This run uses the IHP SG13G2 PDK with a modified .lib file. The gates' delay, capacitance and power values were changed, so the results differ from those of the original IHP SG13G2. The other PDK files (.lef, .gds, wire RC) are unchanged.

<file path="src/rtl/cia_tod_seq_pkg.sv">
// Shared definitions for the CIA TOD sequencer: op codes, step states, CRB values.
package cia_tod_seq_pkg;

  localparam logic [1:0] OP_RD = 2'b00;
  localparam logic [1:0] OP_WR = 2'b01;
  localparam logic [1:0] OP_AL = 2'b10;

  localparam logic [7:0] CR_ALARM = 8'h80;
  localparam logic [7:0] CR_TOD   = 8'h00;

  localparam logic [3:0] ST_IDLE   = 4'd0;
  localparam logic [3:0] ST_RD_HI  = 4'd1;
  localparam logic [3:0] ST_RD_MID = 4'd2;
  localparam logic [3:0] ST_RD_LO  = 4'd3;
  localparam logic [3:0] ST_W_CR   = 4'd4;
  localparam logic [3:0] ST_W_HI   = 4'd5;
  localparam logic [3:0] ST_W_MID  = 4'd6;
  localparam logic [3:0] ST_W_LO   = 4'd7;
  localparam logic [3:0] ST_A_CR1  = 4'd8;
  localparam logic [3:0] ST_A_HI   = 4'd9;
  localparam logic [3:0] ST_A_MID  = 4'd10;
  localparam logic [3:0] ST_A_LO   = 4'd11;
  localparam logic [3:0] ST_A_CR0  = 4'd12;

  typedef struct packed {
    logic        id;
    logic [23:0] wdata;
  } tod_req_t;

  function automatic logic is_final(input logic [3:0] st);
    return (st == ST_RD_LO) || (st == ST_W_LO) || (st == ST_A_CR0);
  endfunction

endpackage

</file>
<file path="src/rtl/cia_tod_arb.sv">
// Two-way requester arbiter for the TOD sequencer.
// CIA_TOD_SEQ_RR_EN selects round-robin; otherwise FIX_PRIO wins ties.
module cia_tod_arb #(
  parameter int FIX_PRIO = 0
) (
  input  logic       clk,
  input  logic       reset,
  input  logic [1:0] req_vld,
  input  logic       grant_en,
  output logic       gnt_id,
  output logic       gnt_vld
);

  assign gnt_vld = |req_vld;

`ifdef CIA_TOD_SEQ_RR_EN
  logic ptr_q;

  assign gnt_id = (&req_vld) ? ptr_q : req_vld[1];

  // Pointer moves to the requester that just lost the grant
  always_ff @(posedge clk) begin
    if (reset) begin
      ptr_q <= 1'b0;
    end else if (grant_en && gnt_vld) begin
      ptr_q <= ~gnt_id;
    end
  end
`else
  localparam logic PRIO = (FIX_PRIO != 0);
  logic unused_ok;

  assign gnt_id    = (&req_vld) ? PRIO : req_vld[1];
  assign unused_ok = clk ^ reset ^ grant_en;
`endif

endmodule

</file>
<file path="src/rtl/cia_tod_seq.sv">
// CIA TOD register-port sequencer: arbitrates two 24-bit requesters and issues byte bursts.
// Round-robin arbitration is enabled by defining CIA_TOD_SEQ_RR_EN.
module cia_tod_seq
  import cia_tod_seq_pkg::*;
#(
  parameter int STEP_GAP = 0,
  parameter int FIX_PRIO = 0
) (
  input  logic        clk,
  input  logic        reset,
  input  logic        clk7_en,
  input  logic        bus_busy,
  input  logic [1:0]  req_vld,
  input  logic [3:0]  req_op,
  input  logic [47:0] req_wdata,
  output logic [1:0]  req_ack,
  output logic [23:0] rdata,
  output logic        tod_sel,
  output logic        tod_wr,
  output logic        tod_tlo,
  output logic        tod_tme,
  output logic        tod_thi,
  output logic        tod_tcr,
  output logic [7:0]  tod_wdata,
  input  logic [7:0]  tod_rdata
);

  logic [3:0]  state_q, state_d;
  logic [3:0]  gap_q, gap_d;
  logic [23:0] rdata_q;
  logic [15:0] shadow_q;
  tod_req_t    req_q;
  logic        gnt_id, gnt_vld;
  logic        grant_take, active;
  logic [1:0]  win_op;

  assign grant_take = clk7_en && (state_q == ST_IDLE) && gnt_vld;
  assign active     = clk7_en && !bus_busy && (gap_q == 4'd0) && (state_q != ST_IDLE);
  assign win_op     = gnt_id ? req_op[3:2] : req_op[1:0];

  cia_tod_arb #(.FIX_PRIO(FIX_PRIO)) u_arb (
    .clk      (clk),
    .reset    (reset),
    .req_vld  (req_vld),
    .grant_en (grant_take),
    .gnt_id   (gnt_id),
    .gnt_vld  (gnt_vld)
  );

  always_comb begin
    state_d = state_q;
    if (grant_take) begin
      case (win_op)
        OP_WR:   state_d = ST_W_CR;
        OP_AL:   state_d = ST_A_CR1;
        default: state_d = ST_RD_HI;
      endcase
    end else if (active) begin
      case (state_q)
        ST_RD_HI:  state_d = ST_RD_MID;
        ST_RD_MID: state_d = ST_RD_LO;
        ST_W_CR:   state_d = ST_W_HI;
        ST_W_HI:   state_d = ST_W_MID;
        ST_W_MID:  state_d = ST_W_LO;
        ST_A_CR1:  state_d = ST_A_HI;
        ST_A_HI:   state_d = ST_A_MID;
        ST_A_MID:  state_d = ST_A_LO;
        ST_A_LO:   state_d = ST_A_CR0;
        default:   state_d = ST_IDLE;
      endcase
    end
  end

  // The gap only separates steps inside a burst; it is never armed by the final step
  always_comb begin
    gap_d = gap_q;
    if (clk7_en) begin
      if (active && !is_final(state_q)) begin
        gap_d = 4'(STEP_GAP);
      end else if (gap_q != 4'd0) begin
        gap_d = gap_q - 4'd1;
      end
    end
  end

  always_comb begin
    tod_sel   = 1'b0;
    tod_wr    = 1'b0;
    tod_tlo   = 1'b0;
    tod_tme   = 1'b0;
    tod_thi   = 1'b0;
    tod_tcr   = 1'b0;
    tod_wdata = 8'h00;
    if (active) begin
      tod_sel = 1'b1;
      case (state_q)
        ST_RD_HI:  tod_thi = 1'b1;
        ST_RD_MID: tod_tme = 1'b1;
        ST_RD_LO:  tod_tlo = 1'b1;
        ST_W_CR, ST_A_CR0: begin
          tod_wr = 1'b1; tod_tcr = 1'b1; tod_wdata = CR_TOD;
        end
        ST_A_CR1: begin
          tod_wr = 1'b1; tod_tcr = 1'b1; tod_wdata = CR_ALARM;
        end
        ST_W_HI, ST_A_HI: begin
          tod_wr = 1'b1; tod_thi = 1'b1; tod_wdata = req_q.wdata[23:16];
        end
        ST_W_MID, ST_A_MID: begin
          tod_wr = 1'b1; tod_tme = 1'b1; tod_wdata = req_q.wdata[15:8];
        end
        ST_W_LO, ST_A_LO: begin
          tod_wr = 1'b1; tod_tlo = 1'b1; tod_wdata = req_q.wdata[7:0];
        end
        default: tod_sel = 1'b0;
      endcase
    end
  end

  assign req_ack = (active && is_final(state_q)) ? (req_q.id ? 2'b10 : 2'b01) : 2'b00;
  assign rdata   = (active && state_q == ST_RD_LO) ? {shadow_q, tod_rdata} : rdata_q;

  always_ff @(posedge clk) begin
    if (reset) begin
      state_q <= ST_IDLE;
      gap_q   <= 4'd0;
      rdata_q <= 24'h0;
    end else begin
      state_q <= state_d;
      gap_q   <= gap_d;
      if (active && state_q == ST_RD_LO) begin
        rdata_q <= {shadow_q, tod_rdata};
      end
    end
  end

  always_ff @(posedge clk) begin
    if (grant_take) begin
      req_q.id    <= gnt_id;
      req_q.wdata <= gnt_id ? req_wdata[47:24] : req_wdata[23:0];
    end
    if (active && state_q == ST_RD_HI)  shadow_q[15:8] <= tod_rdata;
    if (active && state_q == ST_RD_MID) shadow_q[7:0]  <= tod_rdata;
  end

endmodule

</file>
<file path="config.mk">
export PLATFORM = ihp-sg13g2
export DESIGN_NAME = cia_tod_seq
export DESIGN_NICKNAME = d
export VERILOG_FILES = /design/src/rtl/cia_tod_seq_pkg.sv /design/src/rtl/cia_tod_arb.sv /design/src/rtl/cia_tod_seq.sv
export SDC_FILE = /design/constraint.sdc
export NUM_CORES = 1
export LEC_CHECK = 0
export BUFFER_PORTS_ARGS = -buffer_cell sg13g2_buf_4
export CAP_MARGIN = 25
export CORE_MARGIN = 30
export CORE_UTILIZATION = 49
export DETAILED_ROUTE_END_ITERATION = 10
export LIB_FILES = /design/modified/sg13g2_stdcell_typ_1p20V_25C.lib
export PLACE_DENSITY = 0.78
export SYNTH_ARGS = -nofsm -noshare
export SYNTH_HDL_FRONTEND = slang
export SYNTH_HIERARCHICAL = 1
export SYNTH_SLANG_ARGS = --single-unit
</file>
<file path="constraint.sdc">
create_clock -name clk -period 2.3 [get_ports clk]
set_clock_uncertainty 0.15 [all_clocks]
set_input_delay 0.575 -clock clk [delete_from_list [all_inputs] [get_ports clk]]
set_output_delay 0.575 -clock clk [all_outputs]
set_load 0.05 [all_outputs]
</file>
<file path="ihp-sg13g2_excerpts/config.mk">
# Excerpt of ihp-sg13g2/config.mk
# The design's config.mk overrides what is set with ?=.
export DONT_USE_CELLS += \
sg13g2_lgcp_1 \
sg13g2_sighold \
sg13g2_slgcp_1 \
sg13g2_dfrbp_2
export CORE_MARGIN ?= 17.5
export PLACE_DENSITY ?= 0.65
export MIN_ROUTING_LAYER    ?= Metal2
export MAX_ROUTING_LAYER    ?= Metal5
</file>
<file path="ihp-sg13g2_excerpts/tech.lef">
# Excerpt of ihp-sg13g2/lef/sg13g2_tech.lef
LAYER Metal2
  TYPE ROUTING ;
  DIRECTION VERTICAL ;
  PITCH 0.48 ;
  WIDTH 0.20 ;
END Metal2
LAYER Metal3
  TYPE ROUTING ;
  DIRECTION HORIZONTAL ;
  PITCH 0.42 ;
  WIDTH 0.20 ;
END Metal3
LAYER Metal4
  TYPE ROUTING ;
  DIRECTION VERTICAL ;
  PITCH 0.48 ;
  WIDTH 0.20 ;
END Metal4
LAYER Metal5
  TYPE ROUTING ;
  DIRECTION HORIZONTAL ;
  PITCH 0.42 ;
  WIDTH 0.20 ;
END Metal5
# Excerpt of ihp-sg13g2/lef/sg13g2_stdcell.lef
SITE CoreSite
  CLASS CORE ;
  SIZE 0.48 BY 3.78 ;
END CoreSite
</file>
<file path="ihp-sg13g2_excerpts/setRC.tcl">
# Excerpt of ihp-sg13g2/setRC.tcl
# Resistance in kohm and capacitance in pF, per um of wire. Final timing uses extracted values instead.
set_layer_rc -layer Metal2 -resistance 2.53519E-03 -capacitance 1.69121E-04
set_layer_rc -layer Metal3 -resistance 1.54329E-03 -capacitance 1.82832E-04
set_layer_rc -layer Metal4 -resistance 6.31424E-04 -capacitance 1.66454E-04
set_layer_rc -layer Metal5 -resistance 6.84051E-04 -capacitance 8.57431E-05
set_wire_rc -signal -resistance 2.07259E-03 -capacitance 1.73072E-04
set_wire_rc -clock -resistance 2.48603E-03 -capacitance 1.44812E-04
</file>
<file path="ihp-sg13g2_excerpts/modified/cells.lib">
/* modified .lib: these are not the original PDK's values */
/* An excerpt, not the whole library; the values are the modified ones that the flow read. Cells:
   for some kinds of gate, the type with the most instances after synthesis of run 1. Some cells of
   the worst setup path after synthesis of run 1 are included. Some of that path's arcs have their
   delay table, with only the index points near the path's slews and loads. Where several tables fit
   an arc's edges, the slowest sets its delay; tables that set no delay on this path are left out.
   The other tables are samples, cut to their first index points. Everything else is left out. */
/* /design/modified/sg13g2_stdcell_typ_1p20V_25C.lib (modified) */
library (sg13g2_stdcell_typ_1p20V_25C) {
  delay_model : table_lookup;
  capacitive_load_unit (1,pf);
  leakage_power_unit : "1pW";
  time_unit : "1ns";
  voltage_unit : "1V";
  input_threshold_pct_fall : 50;
  input_threshold_pct_rise : 50;
  nom_voltage : 1.2;
  output_threshold_pct_fall : 50;
  output_threshold_pct_rise : 50;
  slew_lower_threshold_pct_fall : 20;
  slew_lower_threshold_pct_rise : 20;
  slew_upper_threshold_pct_fall : 80;
  slew_upper_threshold_pct_rise : 80;
  power_lut_template (POWER_7x7ds1) {
    variable_1 : input_transition_time;
    variable_2 : total_output_net_capacitance;
  }
  lu_table_template (TIMING_DELAY_7x7ds1) {
    variable_1 : input_net_transition;
    variable_2 : total_output_net_capacitance;
  }
  power_lut_template (passive_POWER_7x1ds1) {
    variable_1 : input_transition_time;
  }
  cell (sg13g2_a21oi_1) {
    area : 9.072;
    cell_leakage_power : 74.41;
    pin (Y) {
      direction : "output";
      function : "!((A1*A2)+B1)";
      timing () {
        related_pin : "A1";
        timing_sense : negative_unate;
        timing_type : combinational;
        cell_rise (TIMING_DELAY_7x7ds1) {
          index_1 ("0.0186, 0.0966, 0.174");
          index_2 ("0.001, 0.0234");
          values ( \
            "0.0703653, 0.268054", \
            "0.108972, 0.316743", \
            "0.130105, 0.357678" \
          );
        }
      }
      internal_power () {
        related_pin : "B1";
        rise_power (POWER_7x7ds1) {
          index_1 ("0.0186, 0.0966");
          index_2 ("0.001, 0.0234");
          values ( \
            "0.00224888, 0.00269757", \
            "0.00218927, 0.00244801" \
          );
        }
      }
    }
    pin (A1) {
      direction : "input";
      capacitance : 0.00283308;
      rise_capacitance : 0.00280676;
      fall_capacitance : 0.0028594;
    }
    pin (A2) {
      direction : "input";
      capacitance : 0.00286652;
      rise_capacitance : 0.00291007;
      fall_capacitance : 0.00282297;
    }
    pin (B1) {
      direction : "input";
      capacitance : 0.00270559;
      rise_capacitance : 0.00277187;
      fall_capacitance : 0.00263932;
    }
  }
  cell (sg13g2_and2_1) {
    area : 9.072;
    cell_leakage_power : 104.584;
    pin (X) {
      direction : "output";
      function : "(A*B)";
      timing () {
        related_pin : "A";
        timing_sense : positive_unate;
        timing_type : combinational;
        cell_rise (TIMING_DELAY_7x7ds1) {
          index_1 ("0.0186, 0.0966, 0.174");
          index_2 ("0.001, 0.0234, 0.039");
          values ( \
            "0.0895016, 0.182361, 0.24136", \
            "0.132958, 0.227131, 0.286027", \
            "0.161475, 0.256763, 0.315965" \
          );
        }
      }
    }
    pin (A) {
      direction : "input";
      capacitance : 0.00256799;
      rise_capacitance : 0.00256981;
      fall_capacitance : 0.00256615;
    }
    pin (B) {
      direction : "input";
      capacitance : 0.00256148;
      rise_capacitance : 0.00261539;
      fall_capacitance : 0.00250757;
    }
  }
  cell (sg13g2_buf_1) {
    area : 7.2576;
    cell_leakage_power : 136.793;
    pin (X) {
      direction : "output";
      function : "A";
    }
    pin (A) {
      direction : "input";
      capacitance : 0.00192388;
      rise_capacitance : 0.00194882;
      fall_capacitance : 0.00189894;
    }
  }
  cell (sg13g2_buf_16) {
    area : 45.36;
    pin (X) {
      direction : "output";
      function : "A";
      timing () {
        related_pin : "A";
        timing_sense : positive_unate;
        timing_type : combinational;
        cell_rise (TIMING_DELAY_7x7ds1) {
          index_1 ("0.0186, 0.0966, 0.174");
          index_2 ("0.001, 0.3744");
          values ( \
            "0.0873126, 0.20271", \
            "0.146032, 0.263291", \
            "0.184121, 0.304524" \
          );
        }
      }
    }
    pin (A) {
      direction : "input";
      capacitance : 0.0144924;
      rise_capacitance : 0.0147354;
      fall_capacitance : 0.0142494;
    }
  }
  cell (sg13g2_buf_8) {
    area : 23.5872;
    pin (X) {
      direction : "output";
      function : "A";
      timing () {
        related_pin : "A";
        timing_sense : positive_unate;
        timing_type : combinational;
        cell_rise (TIMING_DELAY_7x7ds1) {
          index_1 ("0.0966, 0.174, 0.3294");
          index_2 ("0.001, 0.1872, 0.312");
          values ( \
            "0.146138, 0.261604, 0.329804", \
            "0.184511, 0.303039, 0.371093", \
            "0.239997, 0.365488, 0.43299" \
          );
        }
      }
    }
    pin (A) {
      direction : "input";
      capacitance : 0.00728091;
      rise_capacitance : 0.00740252;
      fall_capacitance : 0.00715931;
    }
  }
  cell (sg13g2_dfrbpq_1) {
    area : 48.9888;
    cell_leakage_power : 301.204;
    pin (Q) {
      direction : "output";
      function : "IQ";
      timing () {
        related_pin : "CLK";
        timing_sense : non_unate;
        timing_type : rising_edge;
        cell_rise (TIMING_DELAY_7x7ds1) {
          index_1 ("0.0186, 0.0966");
          index_2 ("0.001, 0.0234, 0.039");
          values ( \
            "0.198516, 0.281376, 0.336387", \
            "0.246231, 0.329822, 0.38498" \
          );
        }
      }
    }
    pin (CLK) {
      direction : "input";
      capacitance : 0.00216035;
      rise_capacitance : 0.00231609;
      fall_capacitance : 0.00197865;
      internal_power () {
        rise_power (passive_POWER_7x1ds1) {
          index_1 ("0.0186, 0.0966, 0.174");
          values ( \
            "0.0104945, 0.0101275, 0.0101526" \
          );
        }
      }
    }
    pin (D) {
      direction : "input";
      capacitance : 0.0011073;
      rise_capacitance : 0.00109943;
      fall_capacitance : 0.00111518;
    }
    pin (RESET_B) {
      direction : "input";
      capacitance : 0.00396759;
      rise_capacitance : 0.00397534;
      fall_capacitance : 0.00396114;
    }
    ff (IQ,IQN) {
      clear : "RESET_B'";
      clocked_on : "CLK";
      next_state : "D";
    }
  }
  cell (sg13g2_inv_1) {
    area : 5.4432;
    cell_leakage_power : 61.1131;
    pin (Y) {
      direction : "output";
      function : "!(A)";
      timing () {
        related_pin : "A";
        timing_sense : negative_unate;
        timing_type : combinational;
        cell_rise (TIMING_DELAY_7x7ds1) {
          index_1 ("0.0186, 0.0966");
          index_2 ("0.001, 0.0234");
          values ( \
            "0.0283793, 0.117158", \
            "0.0549701, 0.175783" \
          );
        }
      }
    }
    pin (A) {
      direction : "input";
      capacitance : 0.00217926;
      rise_capacitance : 0.00221859;
      fall_capacitance : 0.00213994;
    }
  }
  cell (sg13g2_mux2_1) {
    area : 18.144;
    cell_leakage_power : 266.046;
    pin (X) {
      direction : "output";
      function : "(!S*A0)+(S*A1)";
      timing () {
        related_pin : "S";
        timing_sense : negative_unate;
        timing_type : combinational;
        when : "(A0 * !A1)";
        cell_fall (TIMING_DELAY_7x7ds1) {
          index_1 ("0.0186, 0.0966");
          index_2 ("0.039, 0.0648, 0.108");
          values ( \
            "0.248035, 0.308019, 0.407321", \
            "0.282473, 0.342467, 0.441786" \
          );
        }
      }
      internal_power () {
        related_pin : "S";
        rise_power (POWER_7x7ds1) {
          index_1 ("0.0186, 0.0966, 0.174");
          index_2 ("0.001, 0.0234");
          values ( \
            "0.0108921, 0.0113488", \
            "0.0107825, 0.0112161", \
            "0.0107451, 0.0110937" \
          );
        }
      }
    }
    pin (A0) {
      direction : "input";
      capacitance : 0.00244688;
      rise_capacitance : 0.00248425;
      fall_capacitance : 0.00240951;
    }
    pin (A1) {
      direction : "input";
      capacitance : 0.00253846;
      rise_capacitance : 0.00257567;
      fall_capacitance : 0.00250124;
    }
    pin (S) {
      direction : "input";
      capacitance : 0.00444427;
      rise_capacitance : 0.004485;
      fall_capacitance : 0.00440355;
    }
  }
  cell (sg13g2_nand2_1) {
    area : 7.2576;
    cell_leakage_power : 73.121;
    pin (Y) {
      direction : "output";
      function : "!(A*B)";
    }
    pin (A) {
      direction : "input";
      capacitance : 0.00210673;
      rise_capacitance : 0.00213718;
      fall_capacitance : 0.00207628;
    }
    pin (B) {
      direction : "input";
      capacitance : 0.00217403;
      rise_capacitance : 0.0022601;
      fall_capacitance : 0.00208795;
    }
  }
  cell (sg13g2_nand2_2) {
    area : 10.8864;
    pin (Y) {
      direction : "output";
      function : "!(A*B)";
      timing () {
        related_pin : "B";
        timing_sense : negative_unate;
        timing_type : combinational;
        cell_fall (TIMING_DELAY_7x7ds1) {
          index_1 ("0.0966, 0.174, 0.3294, 0.6408");
          index_2 ("0.001, 0.0468");
          values ( \
            "0.0911952, 0.270543", \
            "0.112455, 0.320708", \
            "0.139026, 0.403067", \
            "0.173547, 0.531823" \
          );
        }
      }
    }
    pin (A) {
      direction : "input";
      capacitance : 0.00408188;
      rise_capacitance : 0.00414948;
      fall_capacitance : 0.00401429;
    }
    pin (B) {
      direction : "input";
      capacitance : 0.00417058;
      rise_capacitance : 0.00434519;
      fall_capacitance : 0.00399598;
    }
  }
  cell (sg13g2_nand2b_2) {
    area : 14.5152;
    pin (Y) {
      direction : "output";
      function : "!(!A_N*B)";
      timing () {
        related_pin : "B";
        timing_sense : negative_unate;
        timing_type : combinational;
        cell_fall (TIMING_DELAY_7x7ds1) {
          index_1 ("0.0186, 0.0966, 0.174");
          index_2 ("0.001, 0.0468, 0.078");
          values ( \
            "0.0437194, 0.205263, 0.311351", \
            "0.077192, 0.270898, 0.378183", \
            "0.095787, 0.327945, 0.441764" \
          );
        }
      }
    }
    pin (A_N) {
      direction : "input";
      capacitance : 0.00160577;
      rise_capacitance : 0.00162943;
      fall_capacitance : 0.00158211;
    }
    pin (B) {
      direction : "input";
      capacitance : 0.00409943;
      rise_capacitance : 0.00416712;
      fall_capacitance : 0.00403175;
    }
  }
  cell (sg13g2_nor2b_1) {
    area : 9.072;
    cell_leakage_power : 100.299;
    pin (Y) {
      direction : "output";
      function : "!(A+!B_N)";
    }
    pin (A) {
      direction : "input";
      capacitance : 0.00216338;
      rise_capacitance : 0.00221806;
      fall_capacitance : 0.00210869;
    }
    pin (B_N) {
      direction : "input";
      capacitance : 0.00167679;
      rise_capacitance : 0.00169914;
      fall_capacitance : 0.00165445;
    }
  }
  cell (sg13g2_nor4_2) {
    area : 21.7728;
    pin (Y) {
      direction : "output";
      function : "!(A+B+C+D)";
      timing () {
        related_pin : "C";
        timing_sense : negative_unate;
        timing_type : combinational;
        cell_rise (TIMING_DELAY_7x7ds1) {
          index_1 ("0.0186, 0.0966, 0.174");
          index_2 ("0.001, 0.0468");
          values ( \
            "0.08783, 0.351846", \
            "0.110558, 0.376924", \
            "0.125837, 0.40024" \
          );
        }
      }
    }
    pin (A) {
      direction : "input";
      capacitance : 0.00426157;
      rise_capacitance : 0.00421234;
      fall_capacitance : 0.0043108;
    }
    pin (B) {
      direction : "input";
      capacitance : 0.0042307;
      rise_capacitance : 0.00421786;
      fall_capacitance : 0.00424353;
    }
    pin (C) {
      direction : "input";
      capacitance : 0.00419732;
      rise_capacitance : 0.00421811;
      fall_capacitance : 0.00417654;
    }
    pin (D) {
      direction : "input";
      capacitance : 0.00409514;
      rise_capacitance : 0.00423182;
      fall_capacitance : 0.00395845;
    }
  }
  cell (sg13g2_o21ai_1) {
    area : 9.072;
    cell_leakage_power : 100.046;
    pin (Y) {
      direction : "output";
      function : "!((A1+A2)*B1)";
      timing () {
        related_pin : "A1";
        timing_sense : negative_unate;
        timing_type : combinational;
        cell_rise (TIMING_DELAY_7x7ds1) {
          index_1 ("0.0186, 0.0966, 0.174");
          index_2 ("0.001, 0.0234");
          values ( \
            "0.0701836, 0.234808", \
            "0.100116, 0.268834", \
            "0.119578, 0.297953" \
          );
        }
      }
    }
    pin (A1) {
      direction : "input";
      capacitance : 0.00252866;
      rise_capacitance : 0.00259813;
      fall_capacitance : 0.00245919;
    }
    pin (A2) {
      direction : "input";
      capacitance : 0.00250545;
      rise_capacitance : 0.00264566;
      fall_capacitance : 0.00236525;
    }
    pin (B1) {
      direction : "input";
      capacitance : 0.00240722;
      rise_capacitance : 0.00247472;
      fall_capacitance : 0.00233973;
    }
  }
  cell (sg13g2_or2_1) {
    area : 9.072;
    cell_leakage_power : 79.2775;
    pin (X) {
      direction : "output";
      function : "(A+B)";
      timing () {
        related_pin : "A";
        timing_sense : positive_unate;
        timing_type : combinational;
        cell_rise (TIMING_DELAY_7x7ds1) {
          index_1 ("0.0186, 0.0966, 0.174");
          index_2 ("0.001, 0.0234");
          values ( \
            "0.0721494, 0.156596", \
            "0.119719, 0.204836", \
            "0.150396, 0.236626" \
          );
        }
      }
    }
    pin (A) {
      direction : "input";
      capacitance : 0.00214781;
      rise_capacitance : 0.00213959;
      fall_capacitance : 0.00215603;
    }
    pin (B) {
      direction : "input";
      capacitance : 0.00199849;
      rise_capacitance : 0.0020436;
      fall_capacitance : 0.00195338;
    }
  }
  cell (sg13g2_tiehi) {
    area : 7.2576;
    cell_leakage_power : 49.3562;
    pin (L_HI) {
      direction : "output";
      function : "1";
    }
  }
  cell (sg13g2_xor2_1) {
    area : 14.5152;
    cell_leakage_power : 188.513;
    pin (X) {
      direction : "output";
      function : "(A^B)";
      timing () {
        related_pin : "A";
        timing_sense : non_unate;
        timing_type : combinational;
        cell_rise (TIMING_DELAY_7x7ds1) {
          index_1 ("0.0186, 0.0966, 0.174");
          index_2 ("0.001, 0.0234");
          values ( \
            "0.0645988, 0.209734", \
            "0.0960736, 0.246144", \
            "0.115335, 0.276793" \
          );
        }
      }
    }
    pin (A) {
      direction : "input";
      capacitance : 0.00419405;
      rise_capacitance : 0.00424396;
      fall_capacitance : 0.00414412;
    }
    pin (B) {
      direction : "input";
      capacitance : 0.003749;
      rise_capacitance : 0.00380824;
      fall_capacitance : 0.00368975;
    }
  }
}
</file>
Results with the modified .lib:
# Use of the excerpt's cells after synthesis of run 1
# cell_type count total_area_um2
set synth_cell_usage {}
lappend synth_cell_usage {dfrbpq_1 77 3772.1}
lappend synth_cell_usage {a21oi_1 53 480.8}
lappend synth_cell_usage {nor2b_1 53 480.8}
lappend synth_cell_usage {mux2_1 50 907.2}
lappend synth_cell_usage {buf_1 19 137.9}
lappend synth_cell_usage {nand2_1 9 65.3}
lappend synth_cell_usage {and2_1 7 63.5}
lappend synth_cell_usage {inv_1 6 32.7}
lappend synth_cell_usage {buf_8 5 117.9}
lappend synth_cell_usage {o21ai_1 4 36.3}
lappend synth_cell_usage {xor2_1 3 43.5}
lappend synth_cell_usage {or2_1 3 27.2}
lappend synth_cell_usage {buf_16 2 90.7}
lappend synth_cell_usage {nor4_2 2 43.5}
lappend synth_cell_usage {nand2b_2 1 14.5}
lappend synth_cell_usage {nand2_2 1 10.9}
lappend synth_cell_usage {tiehi 1 7.3}
lappend synth_cell_usage {{other types (18)} 84 796.1}
lappend synth_cell_usage {{all cells} 380 7128.4}

# Cell delays on the worst setup path before layout of run 1
# Ideal clock, no wire load.
dict set report synth_path_start {
  path_kind {input-to-output}
  port_arrival_ns 0.5750
}
# cell_type pins edges input_slew_ns fanout load_pF arc_delay_ns
set synth_arcs {}
lappend synth_arcs {nand2b_2 {B to Y} {rise to fall} 0.0000 6 0.0152 0.0833}
lappend synth_arcs {nor4_2 {C to Y} {fall to rise} 0.0952 7 0.0216 0.2300}
lappend synth_arcs {nand2_2 {B to Y} {rise to fall} 0.2332 3 0.0083 0.1590}
lappend synth_arcs {nor4_2 {D to Y} {fall to rise} 0.0975 1 0.0074 0.1207}
lappend synth_arcs {buf_8 {A to X} {rise to rise} 0.1254 6 0.0474 0.1895}
lappend synth_arcs {buf_16 {A to X} {rise to rise} 0.0642 10 0.0448 0.1353}
lappend synth_arcs {mux2_1 {S to X} {rise to fall} 0.0423 2 0.0516 0.2879}
dict set report synth_path_end {
  arrival_time_ns 1.7807
  required_ns 1.5750
  setup_slack_ns -0.2057
}

Results with the modified .lib:
==> key figures, run 1 <==
Timing
  • Setup tns final: -17.66 ns
  • Final count of negative-setup-slack endpoints: 40
  • Maximum frequency from static timing analysis: around 0.35 GHz
  • Final clock period utilization by the worst path: 1.25
  • Unrepaired setup endpoints after global routing: true
  • Final Max Tran Viols: 0
  • Number of max-fanout violations in the final report: 1
  • Minimum period implied by the final worst setup slack: 2.86 ns
  • Total count of hold-check failures in the final report: 0
  • Final setup slack of the worst path: -0.564 ns
  • Actual transition at the worst max-transition pin: 0.281 ns
  • Worst relative slew slack: 0.888

Global routing
  • Metal3 GRT Util: 0.102
  • GR Util Metal2: 0.179
  • Global-route wire length before repair: 25000 microns
  • Maximum number of pins on one net before global-route repair: 17
  • Via count of the first global-routing pass: 3467
  • Global routing Metal4 resource utilization: 0.00120
  • GRT Resource Usage Total: 0.0683
  • Initial antenna violation count: 0
  • Busiest metal layer after global routing: Metal2
  • Overflow left after global routing: 0

Power and ir drop
  • Leakage power figure: 303 nW
  • Int Pwr: 2.60 mW
  • Max VDD drop: 4880 uV
  • Reported net switching power: 0.556 mW
  • Switching share of power: 0.176
  • Proportion of power drawn by flip-flops and latches: 0.649
  • Power density over the cells: 298 mW/mm^2
  • Combinational group share of total power: 0.122
  • Clock share of power: 0.228

Critical path
  • Crit Path Max Fanout: 8
  • Critical path type: flop to output port
  • Required time reported for the critical path endpoint: between 1.5 and 2 ns
  • Arrival time at the worst endpoint: about 2.1 ns
  • Most frequent cell on the critical path: sg13g2_nor4_2
  • Setup crit start kind: flop
  • Slowest stage cell on the critical path: sg13g2_dfrbpq_1
  • CP peak stage delay: 0.23 ns
  • Setup crit end kind: output port
  • Series of cell instances along the critical path: or2_1 > nor4_2 > nand2_2 > nor4_2 > buf_1 > buf_8 > mux2_2 > buf_16

Placed design
  • IO Port Bufs: 105
  • Half-perimeter wire length of the detailed placement result: 12900 microns
  • Final weighted congestion of routability-driven global placement: 0.560

Final layout
  • Most frequent standard cell in the layout excluding fill and tap cells: sg13g2_tiehi
  • Fillers: 545
  • Count of nets after finishing: 702
  • Area growth from synthesis to layout: 48.2%
  • Share of final-layout standard cells stronger than drive strength 1: 0.311
  • Ant. Diodes: 0
  • Share of the core filled with cells: 0.751
  • Most frequent cells in the layout: sg13g2_tiehi, sg13g2_dfrbpq_1, sg13g2_buf_4

Run status
  • Run status: finished, violations left
  • Failing checks: max-fanout violations, negative setup slack

Die
  • Die area: 0.0326 sq mm
  • Initial Utilization: 0.507
  • IO Count: 106
  • Core box area: 0.0141 sq mm
  • Number of tapcells: 0
  • Number of placement rows: 31
  • Die width: 181 microns
  • Vertical die dimension: about 180 microns

CTS
  • CTS Hold Buffers Added: 0
  • Clock tree from TritonCTS: done
  • Cell at the root of the clock tree: sg13g2_buf_4
  • CTS max path bufs: 2
  • Clock-pin slew reported for the worst setup and hold paths after clock tree synthesis: about 0.060 ns
  • H-tree levels: 4
  • Number of buffers created by CTS: 17
  • Sinks on Clock Net: 77
  • Clock insertion delay at the later pin of the skew report: around 0.52 ns

Synthesis
  • Number of library cell types mapped by synthesis: 35
  • Gate count after technology mapping: 380
  • Cell Area, Synth: roughly 0.007 sq mm
  • Fraction of the yosys area taken by sequential cells: 0.529
  • Average cell area after synthesis: 18.8 sq um
  • Register bit total from synthesis: 77
  • Synth warn: 4

Flow run
  • Number of max-cap violations: 0

Route
  • Routed wire per std cell: ~27 microns
  • Count of nets left with antenna violations after detail routing: 0
  • Routed via count: 3358
  • Number of remaining DRC errors: 0
  • First DRT Iteration DRCs: between 150 and 200
  • Vias per cell: between 5 and 6
  • Wire length reported by the detailed router: 17300 microns
  • Drt pass-1 iters: 4

Worst hold path
  • Hold Crit Class: input pin to flop
kinds of logic after synthesis:
family | count (synthesis) | share of synthesized area
simple gates | 144 | 0.181
flops | 77 | 0.529
compound gates | 70 | 0.0936
mux | 51 | 0.133
buf+inv | 33 | 0.0545
xor+xnor | 4 | 0.00814
other cells | 1 | 0.00102
metrics by stage:
step	instance area, sq um	power [mW]	hold WS [ns]	instances	setup WS, ns
finish	10600	3.15	0.142	637	-0.564
global route	10600	3.29	0.0858	637	-0.793
floorplan	7750	2.29	0.185	456	-0.180
detailed placement	9390	2.43	0.209	596	-0.470
CTS	10400	3.16	0.123	635	-0.562
global placement	9390	2.42	0.206	596	-0.440
path summary, 6_finish.rpt:
kind	from	to	slack, ns	cells past startpoint
worst max-delay path	gap_q[2]$_SDFFE_PP0P_	rdata[14]	-0.56	8
worst min register to register	req_q[3]$_DFFE_PP_	req_q[3]$_DFFE_PP_	0.23	2
worst min-delay path	reset	rdata_q[15]$_SDFF_PP0_	0.14	2
worst max register to register	gap_q[3]$_SDFFE_PP0P_	flop	0.09	10
sequential cells by signal, indices dropped and copies added (netlist names), named ones only:
register / flops
rdata_q: 24
state_q: 4
gap_q: 4
shadow_q: 16
req_q: 25
power by group through the flow:
stage,Sequential [mW],Combinational (mW),Clock [mW]
finish,2.05,0.386,0.720
global route,2.06,0.431,0.793
CTS,2.05,0.376,0.733
detailed placement,2.07,0.360,0
global placement,2.07,0.348,0
floorplan,2.04,0.253,0
cells in the mapped netlist (all sizes together):
cell type / count / area share
nand3: 4 / 0.0051
nor3: 7 / 0.0089
mux4: 1 / 0.0053
nand3b: 4 / 0.0071
nor2b: 53 / 0.067
nand4: 2 / 0.0031
xor2: 3 / 0.0061
and2: 7 / 0.0089
o21ai: 4 / 0.0051
and4: 1 / 0.0020
a221oi: 1 / 0.0020
mux2: 50 / 0.13
or4: 2 / 0.0043
a22oi: 10 / 0.015
a21o: 1 / 0.0018
buf: 27 / 0.050
nor2: 42 / 0.043
nand2b: 4 / 0.0059
or2: 3 / 0.0038
tiehi: 1 / 0.0010
inv: 6 / 0.0046
xnor2: 1 / 0.0020
nand2: 10 / 0.011
or3: 1 / 0.0018
a21oi: 54 / 0.069
dfrbpq: 77 / 0.53
nor4: 4 / 0.0092
worst max-delay path: cells and delay by family (launching register included):
family                 cells  cell delay [ns]
buffers and inverters      3             0.54
flip-flops                 1             0.23
multiplexers               1             0.22
AND/OR/NAND/NOR            4             0.62
per-layer routing:
layer   routed length (microns)  share of wire
Metal3                     6990           0.40
Metal2                     9540           0.55
Metal4                      784          0.045
Metal5                        0              0
area by class of cell:
class | instances | area [sq um] | area share
clock buffers | 20 | 419 | 0.0397
inverters | 6 | 32.7 | 0.00309
multi-input cells | 269 | 3090 | 0.293
flip-flops and latches | 77 | 3770 | 0.357
tie cells | 77 | 559 | 0.0529
repair buffers | 188 | 2690 | 0.254
what timing repair did:
item	in CTS	in global routing
cloned	0	0
pin swaps	8	14
setup buffers	21	12
setup endpoints to repair	40	44
gates resized for setup	59	22
(Power assumes the default switching activity.)
==> inputs of run 2 (changes only) <==
--- a/config.mk
+++ b/config.mk
@@ -8,10 +8,10 @@
 export BUFFER_PORTS_ARGS = -buffer_cell sg13g2_buf_4
 export CAP_MARGIN = 25
 export CORE_MARGIN = 30
-export CORE_UTILIZATION = 49
+export CORE_UTILIZATION = 50
 export DETAILED_ROUTE_END_ITERATION = 10
 export LIB_FILES = /design/modified/sg13g2_stdcell_typ_1p20V_25C.lib
-export PLACE_DENSITY = 0.78
+export PLACE_DENSITY = 0.76
 export SYNTH_ARGS = -nofsm -noshare
 export SYNTH_HDL_FRONTEND = slang
 export SYNTH_HIERARCHICAL = 1
==> constraint.sdc (replaced) <==
create_clock -name clk -period 3.5 [get_ports clk]
set_clock_uncertainty 0.15 [all_clocks]
set_input_delay 0.875 -clock clk [delete_from_list [all_inputs] [get_ports clk]]
set_output_delay 0.875 -clock clk [all_outputs]
set_load 0.05 [all_outputs]
Results with the modified .lib:
==> key figures, run 2 (same netlist as run 1, synthesis figures left out) <==
Critical path
  • CP peak stage delay: 0.34 ns (was 0.23 ns)
  • Slowest stage cell on the critical path: sg13g2_buf_2 (was sg13g2_dfrbpq_1)
  • Series of cell instances along the critical path: buf_4 > nand2b_2 > nor4_2 > nand2_2 > nor4_2 > buf_2 > mux2_1 > buf_4 (was or2_1 > nor4_2 > nand2_2 > nor4_2 > buf_1 > buf_8 > mux2_2 > buf_16)
  • Required time reported for the critical path endpoint: 2.47 ns (was 1.57 ns)
  • Arrival time at the worst endpoint: 2.32 ns (was 2.14 ns)
  • Setup crit start kind: input pin (was flop)
  • Critical path type: input pin to output port (was flop to output port)
  • Gate family responsible for the most delay along the worst path: buffers and inverters (was simple AND/OR/NAND/NOR gates)
  • Critical path endpoint: rdata[8] (was rdata[14])
  • Flop2flop setup slack: 1.10 ns (was 0.09 ns)
  • Length in cells of the worst reg-to-reg path: 7 (was 10)
  • Start of the worst register-to-register path: state_q[3]$_SDFFE_PP0P_ (was gap_q[3]$_SDFFE_PP0P_)
  • Crit path buffers/inverters: 3 (unchanged)
  • Crit Path Max Fanout: 8 (unchanged)
  • Cell depth of the worst setup path: 8 (unchanged)
  • CP Launch Point: clk7_en (was gap_q[2]$_SDFFE_PP0P_)
  • Setup crit end kind: output port (unchanged)

CTS
  • CTS resizes: 0 (was 59)
  • Number of buffers created by CTS: 17 (unchanged)
  • Clock insertion delay at the later pin of the skew report: 0.51 ns (was 0.52 ns)
  • CTS max path bufs: 2 (unchanged)
  • Setup bufs post-CTS: 0 (was 21)
  • Cell at the root of the clock tree: sg13g2_buf_4 (unchanged)
  • Clock-pin slew reported for the worst setup and hold paths after clock tree synthesis: 0.05 ns (was 0.06 ns)
  • Sinks on Clock Net: 77 (unchanged)
  • CTS Hold Buffers Added: 0 (unchanged)
  • Clock tree from TritonCTS: done (unchanged)
  • H-tree levels: 4 (unchanged)

Timing
  • Setup tns final: 0 ns (was -17.66 ns)
  • Final clock period utilization by the worst path: 0.956
  • Worst relative slew slack: 0.847 (was 0.888)
  • Total count of hold-check failures in the final report: 0 (unchanged)
  • Maximum frequency from static timing analysis: 0.299 GHz
  • Final Max Tran Viols: 0 (unchanged)
  • Actual transition at the worst max-transition pin: 0.383 ns (was 0.281 ns)
  • Minimum period implied by the final worst setup slack: 3.34 ns
  • Unrepaired setup endpoints after global routing: false (was true)
  • Final count of negative-setup-slack endpoints: 0 (was 40)
  • Number of max-fanout violations in the final report: 1 (unchanged)

Die
  • IO Count: 106 (unchanged)
  • Core box area: 0.0139 sq mm (was 0.0141 sq mm)
  • Number of placement rows: 31 (unchanged)
  • Initial Utilization: 0.511 (was 0.507)
  • Number of tapcells: 0 (unchanged)
  • Die width: 179 microns (was 181 microns)
  • Vertical die dimension: 179 microns (was 181 microns)
  • Die area: 0.0322 sq mm (was 0.0326 sq mm)

Run status
  • Run status: finished, violations left (unchanged)
  • Failing checks: max-fanout violations (was max-fanout violations, negative setup slack)

Final layout
  • Most frequent cells in the layout: sg13g2_buf_4, sg13g2_dfrbpq_1, sg13g2_tiehi (was sg13g2_tiehi, sg13g2_dfrbpq_1, sg13g2_buf_4)
  • Count of nets after finishing: 656 (was 702)
  • Largest registers ranked by flip-flop count: req_q x25, rdata_q x24, shadow_q x16 (unchanged)
  • Fillers: 684 (was 545)
  • Flip-flop count of the largest register after layout: 25 (unchanged)
  • Share of final-layout standard cells stronger than drive strength 1: 0.227 (was 0.311)
  • Area growth from synthesis to layout: 33.9% (was 48.2%)
  • Most frequent standard cell in the layout excluding fill and tap cells: sg13g2_buf_4 (was sg13g2_tiehi)
  • Largest reg by FF count: req_q (unchanged)
  • Ant. Diodes: 0 (unchanged)

Placed design
  • Half-perimeter wire length of the detailed placement result: 12400 microns (was 12900 microns)
  • Final weighted congestion of routability-driven global placement: 0.530 (was 0.560)
  • IO Port Bufs: 105 (unchanged)

Global routing
  • Initial antenna violation count: 0 (unchanged)
  • Maximum number of pins on one net before global-route repair: 17 (unchanged)
  • GRT Resource Usage Total: 0.0639 (was 0.0683)
  • Global-route wire length before repair: 22400 microns (was 25000 microns)
  • Overflow left after global routing: 0 (unchanged)
  • Via count of the first global-routing pass: 3262 (was 3467)

Flow run
  • Number of max-cap violations: 0 (unchanged)

Route
  • Post-route Metal2 wirelength: 8660 microns (was 9540 microns)
  • First DRT Iteration DRCs: 89 (was 171)
  • Number of remaining DRC errors: 0 (unchanged)
  • Count of nets left with antenna violations after detail routing: 0 (unchanged)
  • Routed wire per std cell: 24.8 microns (was 27.2 microns)
  • Drt pass-1 iters: 4 (unchanged)
  • Vias per cell: 5.22 (was 5.27)
  • Wire length reported by the detailed router: 14700 microns (was 17300 microns)
  • Total Metal4 wirelength after detailed routing: 120 microns (was 784 microns)
  • Wire length on Metal3: 5890 microns (was 6990 microns)
  • Routed via count: 3087 (was 3358)

Power and ir drop
  • Final Power: 2.03 mW (was 3.15 mW)
  • Power density over the cells: 213 mW/mm^2 (was 298 mW/mm^2)
  • Leakage power figure: 300 nW (was 303 nW)
  • Max VDD drop: 2880 uV (was 4880 uV)

Worst hold path
  • Hold Crit Class: flop to flop (was input pin to flop)
-- run 2: changes by cell type in the layout (fill, tap and decap cells not counted), moves of 5 or more --
| cell | previous run | this run |
|---|---|---|
| sg13g2_buf_1 | 61 | 34 |
| sg13g2_buf_8 | 51 | 16 |
| sg13g2_nor2_2 | 9 | 0 |
| sg13g2_mux2_2 | 24 | 0 |
| sg13g2_nor2_1 | 33 | 42 |
| sg13g2_buf_4 | 75 | 106 |
| sg13g2_buf_2 | 16 | 6 |
| sg13g2_buf_16 | 5 | 0 |
| sg13g2_mux2_1 | 26 | 50 |
-- run 2: layout make-up --
type | count | area, sq um | area share
sequential | 77 | 3770 | 0.395
inverter | 6 | 32.7 | 0.00342
multi-input combinational | 269 | 2960 | 0.310
tie | 77 | 559 | 0.0586
clock buffer | 20 | 419 | 0.0439
timing repair buffer | 142 | 1800 | 0.188
-- run 2: worst min path at each step --
stage,startpoint,end,slack (ns),depth (start not counted)
5_1_grt,shadow_q[3]$_DFFE_PP_,shadow_q[3]$_DFFE_PP_,0.25,1
3_3_place_gp,gap_q[3]$_SDFFE_PP0P_,gap_q[3]$_SDFFE_PP0P_,0.21,2
4_1_cts,req_q[18]$_DFFE_PP_,req_q[18]$_DFFE_PP_,0.23,2
6_report,req_q[19]$_DFFE_PP_,req_q[19]$_DFFE_PP_,0.23,2
2_1_floorplan,gap_q[3]$_SDFFE_PP0P_,gap_q[3]$_SDFFE_PP0P_,0.19,2
3_5_place_dp,req_q[18]$_DFFE_PP_,req_q[18]$_DFFE_PP_,0.21,2
-- run 2: through the flow --
step / instance area, sq um / std cells / util / setup slack [ns] / hold slack (ns)
floorplan: 7680 / 456 / - / 0.394 / 0.185
global placement: 9120 / 571 / 0.654 / 0.0912 / 0.206
detailed placement: 9120 / 571 / 0.654 / 0.0394 / 0.209
CTS: 9540 / 591 / 0.684 / 0.0399 / 0.231
global route: 9540 / 591 / 0.684 / 0.00115 / 0.255
finish: 9540 / 591 / 0.684 / 0.156 / 0.229
-- run 2: worst reg2reg max path, stage delays in order, from the launching register on --
cell             delay, ns
sg13g2_dfrbpq_1       0.29
sg13g2_buf_1          0.23
sg13g2_or4_2          0.21
sg13g2_nand4_1        0.39
sg13g2_a22oi_1        0.33
sg13g2_nand3_1        0.27
sg13g2_or3_1          0.26
sg13g2_a21oi_2        0.11
-- run 2: routing by layer --
layer / vias to the layer above / GRT usage / part of all wire
Metal3: 28 / 0.0926 / 0.40
Metal1: 1706 / - / -
Metal4: 0 / 0 / 0.0082
Metal5: - / 0 / 0
Metal2: 1353 / 0.172 / 0.59
-- run 2: where the power goes --
group	internal, mW	total [mW]	switching, mW
registers	1.29	1.34	0.0481
clock network	0.271	0.463	0.192
logic	0.128	0.229	0.101
==> inputs of run 3 (changes only) <==
--- a/config.mk
+++ b/config.mk
@@ -11,8 +11,7 @@
 export CORE_UTILIZATION = 50
 export DETAILED_ROUTE_END_ITERATION = 10
 export LIB_FILES = /design/modified/sg13g2_stdcell_typ_1p20V_25C.lib
-export PLACE_DENSITY = 0.76
+export PLACE_DENSITY = 0.77
 export SYNTH_ARGS = -nofsm -noshare
 export SYNTH_HDL_FRONTEND = slang
-export SYNTH_HIERARCHICAL = 1
 export SYNTH_SLANG_ARGS = --single-unit
Results with the modified .lib:
==> key figures, run 3 <==
Final layout
  • Fillers: 635 (was 684)
  • Area growth from synthesis to layout: 36.0% (was 33.9%)
  • Most frequent cells in the layout: sg13g2_buf_4, sg13g2_mux2_1, sg13g2_dfrbpq_1, sg13g2_tiehi, sg13g2_nor2b_1 (was sg13g2_buf_4, sg13g2_dfrbpq_1, sg13g2_tiehi)
  • Count of nets after finishing: 590 (was 656)
  • Flip-flop count of the largest register after layout: 25 (unchanged)
  • Ant. Diodes: 0 (unchanged)
  • Largest registers ranked by flip-flop count: req_q x25, rdata_q x24, shadow_q x16 (unchanged)
  • Most frequent standard cell in the layout excluding fill and tap cells: sg13g2_buf_4 (unchanged)
  • Cell area after layout: 0.00943 sq mm (was 0.00954 sq mm)
  • Share of final-layout standard cells stronger than drive strength 1: 0.250 (was 0.227)
  • Largest reg by FF count: req_q (unchanged)
  • Share of the core filled with cells: 0.687 (was 0.684)

Synthesis
  • Cell Area, Synth: 0.00693 sq mm (was 0.00713 sq mm)
  • Register bit total from synthesis: 77 (unchanged)
  • Top cell types by occurrence after synthesis: sg13g2_mux2_1, sg13g2_dfrbpq_1, sg13g2_nor2b_1, sg13g2_nor2_1, sg13g2_buf_1 (was sg13g2_dfrbpq_1, sg13g2_a21oi_1, sg13g2_nor2b_1, sg13g2_mux2_1, sg13g2_nor2_1)
  • Average cell area after synthesis: 21.7 sq um (was 18.8 sq um)
  • Leading cell types by total area after synthesis: sg13g2_dfrbpq_1, sg13g2_mux2_1, sg13g2_nor2b_1 (was sg13g2_dfrbpq_1, sg13g2_mux2_1, sg13g2_a21oi_1)
  • Leading register cell type out of synthesis: sg13g2_dfrbpq_1 (unchanged)
  • Leading area contributor after synthesis: sg13g2_dfrbpq_1 (unchanged)
  • Library cell with the highest instance count after synthesis: sg13g2_mux2_1 (was sg13g2_dfrbpq_1)
  • Synth warn: 1 (was 4)
  • Yosys top cell area share: 0.544 (was 0.529)
  • Fraction of the yosys area taken by sequential cells: 0.544 (was 0.529)
  • Number of library cell types mapped by synthesis: 33 (was 35)
  • Gate count after technology mapping: 319 (was 380)

Power and ir drop
  • Leakage power figure: 303 nW (was 300 nW)
  • Combinational group share of total power: 0.115 (was 0.113)
  • Clock share of power: 0.228 (about the same)
  • Reported net switching power: 0.313 mW (was 0.341 mW)
  • Final Power: 2.03 mW (about the same)
  • Switching share of power: 0.154 (was 0.168)
  • Power density over the cells: 215 mW/mm^2 (was 213 mW/mm^2)
  • Proportion of power drawn by flip-flops and latches: 0.657 (was 0.660)
  • Int Pwr: 1.71 mW (was 1.69 mW)
  • Max VDD drop: 3610 uV (was 2880 uV)

Timing
  • Final setup slack of the worst path: 0.174 ns (was 0.156 ns)
  • Actual transition at the worst max-transition pin: 0.448 ns (was 0.383 ns)
  • Total count of hold-check failures in the final report: 0 (unchanged)
  • Final Max Tran Viols: 0 (unchanged)
  • Final clock period utilization by the worst path: 0.950 (was 0.956)
  • Number of max-fanout violations in the final report: 1 (unchanged)
  • Setup tns final: 0 ns (unchanged)
  • Minimum period implied by the final worst setup slack: 3.33 ns (was 3.34 ns)
  • Unrepaired setup endpoints after global routing: false (unchanged)
  • Maximum frequency from static timing analysis: 0.301 GHz (was 0.299 GHz)
  • Worst relative slew slack: 0.821 (was 0.847)
  • Final count of negative-setup-slack endpoints: 0 (unchanged)

Die
  • Die width: 178 microns (was 179 microns)
  • Number of placement rows: 31 (unchanged)
  • Vertical die dimension: 178 microns (was 179 microns)
  • Core box area: 0.0137 sq mm (was 0.0139 sq mm)
  • Initial Utilization: 0.505 (was 0.511)
  • IO Count: 106 (unchanged)
  • Number of tapcells: 0 (unchanged)
  • Die area: 0.0316 sq mm (was 0.0322 sq mm)

Route
  • Routed wire per std cell: 27.2 microns (was 24.8 microns)
  • Count of nets left with antenna violations after detail routing: 0 (unchanged)
  • Wire length reported by the detailed router: 14300 microns (was 14700 microns)
  • First DRT Iteration DRCs: 101 (was 89)
  • Number of remaining DRC errors: 0 (unchanged)
  • Drt pass-1 iters: 4 (unchanged)
  • Vias per cell: 5.32 (was 5.22)
  • Routed via count: 2793 (was 3087)

Worst hold path
  • Beginning of the worst hold path: gap_q[3]$_SDFFE_PP0P_ (was req_q[19]$_DFFE_PP_)
  • Hold Crit Class: flop to flop (unchanged)

CTS
  • CTS max path bufs: 2 (unchanged)
  • Number of buffers created by CTS: 17 (unchanged)
  • H-tree levels: 4 (unchanged)
  • Sinks on Clock Net: 77 (unchanged)
  • Clock insertion delay at the later pin of the skew report: 0.52 ns (was 0.51 ns)
  • Clock tree from TritonCTS: done (unchanged)
  • CTS Hold Buffers Added: 0 (unchanged)
  • CTS resizes: 0 (unchanged)
  • Cell at the root of the clock tree: sg13g2_buf_4 (unchanged)
  • Clock-pin slew reported for the worst setup and hold paths after clock tree synthesis: 0.05 ns (about the same)
  • Setup bufs post-CTS: 0 (unchanged)

Global routing
  • Maximum number of pins on one net before global-route repair: 17 (unchanged)
  • Via count of the first global-routing pass: 3024 (was 3262)
  • Global-route wire length before repair: 21500 microns (was 22400 microns)
  • Overflow left after global routing: 0 (unchanged)
  • GRT Resource Usage Total: 0.0628 (was 0.0639)
  • Initial antenna violation count: 0 (unchanged)

Placed design
  • Dpl cell area: 0.00901 sq mm (was 0.00912 sq mm)
  • Dpl ws: 0.179 ns (was 0.0394 ns)
  • IO Port Bufs: 105 (unchanged)
  • Final weighted congestion of routability-driven global placement: 0.521 (was 0.530)
  • Half-perimeter wire length of the detailed placement result: 12000 microns (was 12400 microns)

Critical path
  • CP Launch Point: clk7_en (unchanged)
  • Crit Path Max Fanout: 6 (was 8)
  • Setup crit start kind: input pin (unchanged)
  • Critical path type: input pin to output port (unchanged)
  • Start of the worst register-to-register path: state_q[1]$_SDFFE_PP0P_ (was state_q[3]$_SDFFE_PP0P_)
  • Required time reported for the critical path endpoint: 2.47 ns (about the same)
  • Setup crit end kind: output port (unchanged)
  • Arrival time at the worst endpoint: 2.30 ns (was 2.32 ns)

Flow run
  • Number of max-cap violations: 0 (unchanged)

Run status
  • Failing checks: max-fanout violations (unchanged)
  • Run status: finished, violations left (unchanged)
run 3: cell types whose count changed in the layout (fill, tap and decap cells not counted), moves of 2 or more:
cell	change
sg13g2_nand3_1	+2
sg13g2_nor2b_1	-25
sg13g2_or4_1	+2
sg13g2_or2_1	-2
sg13g2_mux2_1	+49
sg13g2_nor2_1	-25
sg13g2_a22oi_1	-3
sg13g2_inv_1	-2
sg13g2_buf_1	-11
sg13g2_and3_1	+2
sg13g2_xor2_1	-2
sg13g2_nand3b_1	-3
sg13g2_a21oi_1	-46
sg13g2_nand2b_1	+3
run 3: kinds of logic (layout without fill, tap and decap cells):
family	after synthesis	count (layout)	share of synthesized area
and+or+nand+nor	95	95	0.127
other	1	77	0.00105
muxes	100	100	0.265
DFF	77	77	0.544
xor gates and xnor gates	1	1	0.00209
AOI/OAI and AO/OA	21	21	0.0316
buffers and inverters	24	154	0.0296
run 3: area by class of cell:
| cell class | count | area [sq um] | area share |
|---|---|---|---|
| Clock buffer | 20 | 419 | 0.0445 |
| Tie cell | 77 | 559 | 0.0593 |
| Inverter | 4 | 21.8 | 0.00231 |
| Multi-Input combinational cell | 217 | 2950 | 0.313 |
| Timing Repair Buffer | 130 | 1710 | 0.181 |
| Sequential cell | 77 | 3770 | 0.400 |
run 3: worst paths after layout:
check / slack [ns] / depth (start not counted) / endpoint
worst min register to register: 0.23 / 2 / gap_q[3]$_SDFFE_PP0P_
worst max register to register: 1.08 / 8 / flop
worst min-delay path: 0.23 / 2 / gap_q[3]$_SDFFE_PP0P_
worst max-delay path: 0.17 / 7 / rdata[4]
run 3: routing by layer:
layer   vias up  wire length [microns]  GRT usage
Metal1     1524                      -          -
Metal5        -                      0          0
Metal2     1245                   8560      0.170
Metal4        0                    156          0
Metal3       24                   5560     0.0900
run 3: worst max-delay path, cell delays in order:
cell and delay, ns:
sg13g2_buf_4 0.12, sg13g2_nand2b_2 0.08, sg13g2_nor4_2 0.13, sg13g2_and4_1 0.35, sg13g2_buf_1 0.32, sg13g2_mux2_1 0.24, sg13g2_buf_4 0.18
run 3: metrics by stage:
step / std cells / hold WS, ns
floorplan: 395 / 0.186
global placement: 505 / 0.202
detailed placement: 505 / 0.216
CTS: 525 / 0.237
global route: 525 / 0.249
finish: 525 / 0.234
run 3: power by group through the flow:
stage	combinational (mW)	sequential, mW	clock [mW]
2_1_floorplan	0.173	1.33	0
3_3_place_gp	0.225	1.35	0
3_5_place_dp	0.231	1.35	0
4_1_cts	0.232	1.34	0.477
5_1_grt	0.254	1.34	0.508
6_report	0.233	1.33	0.461
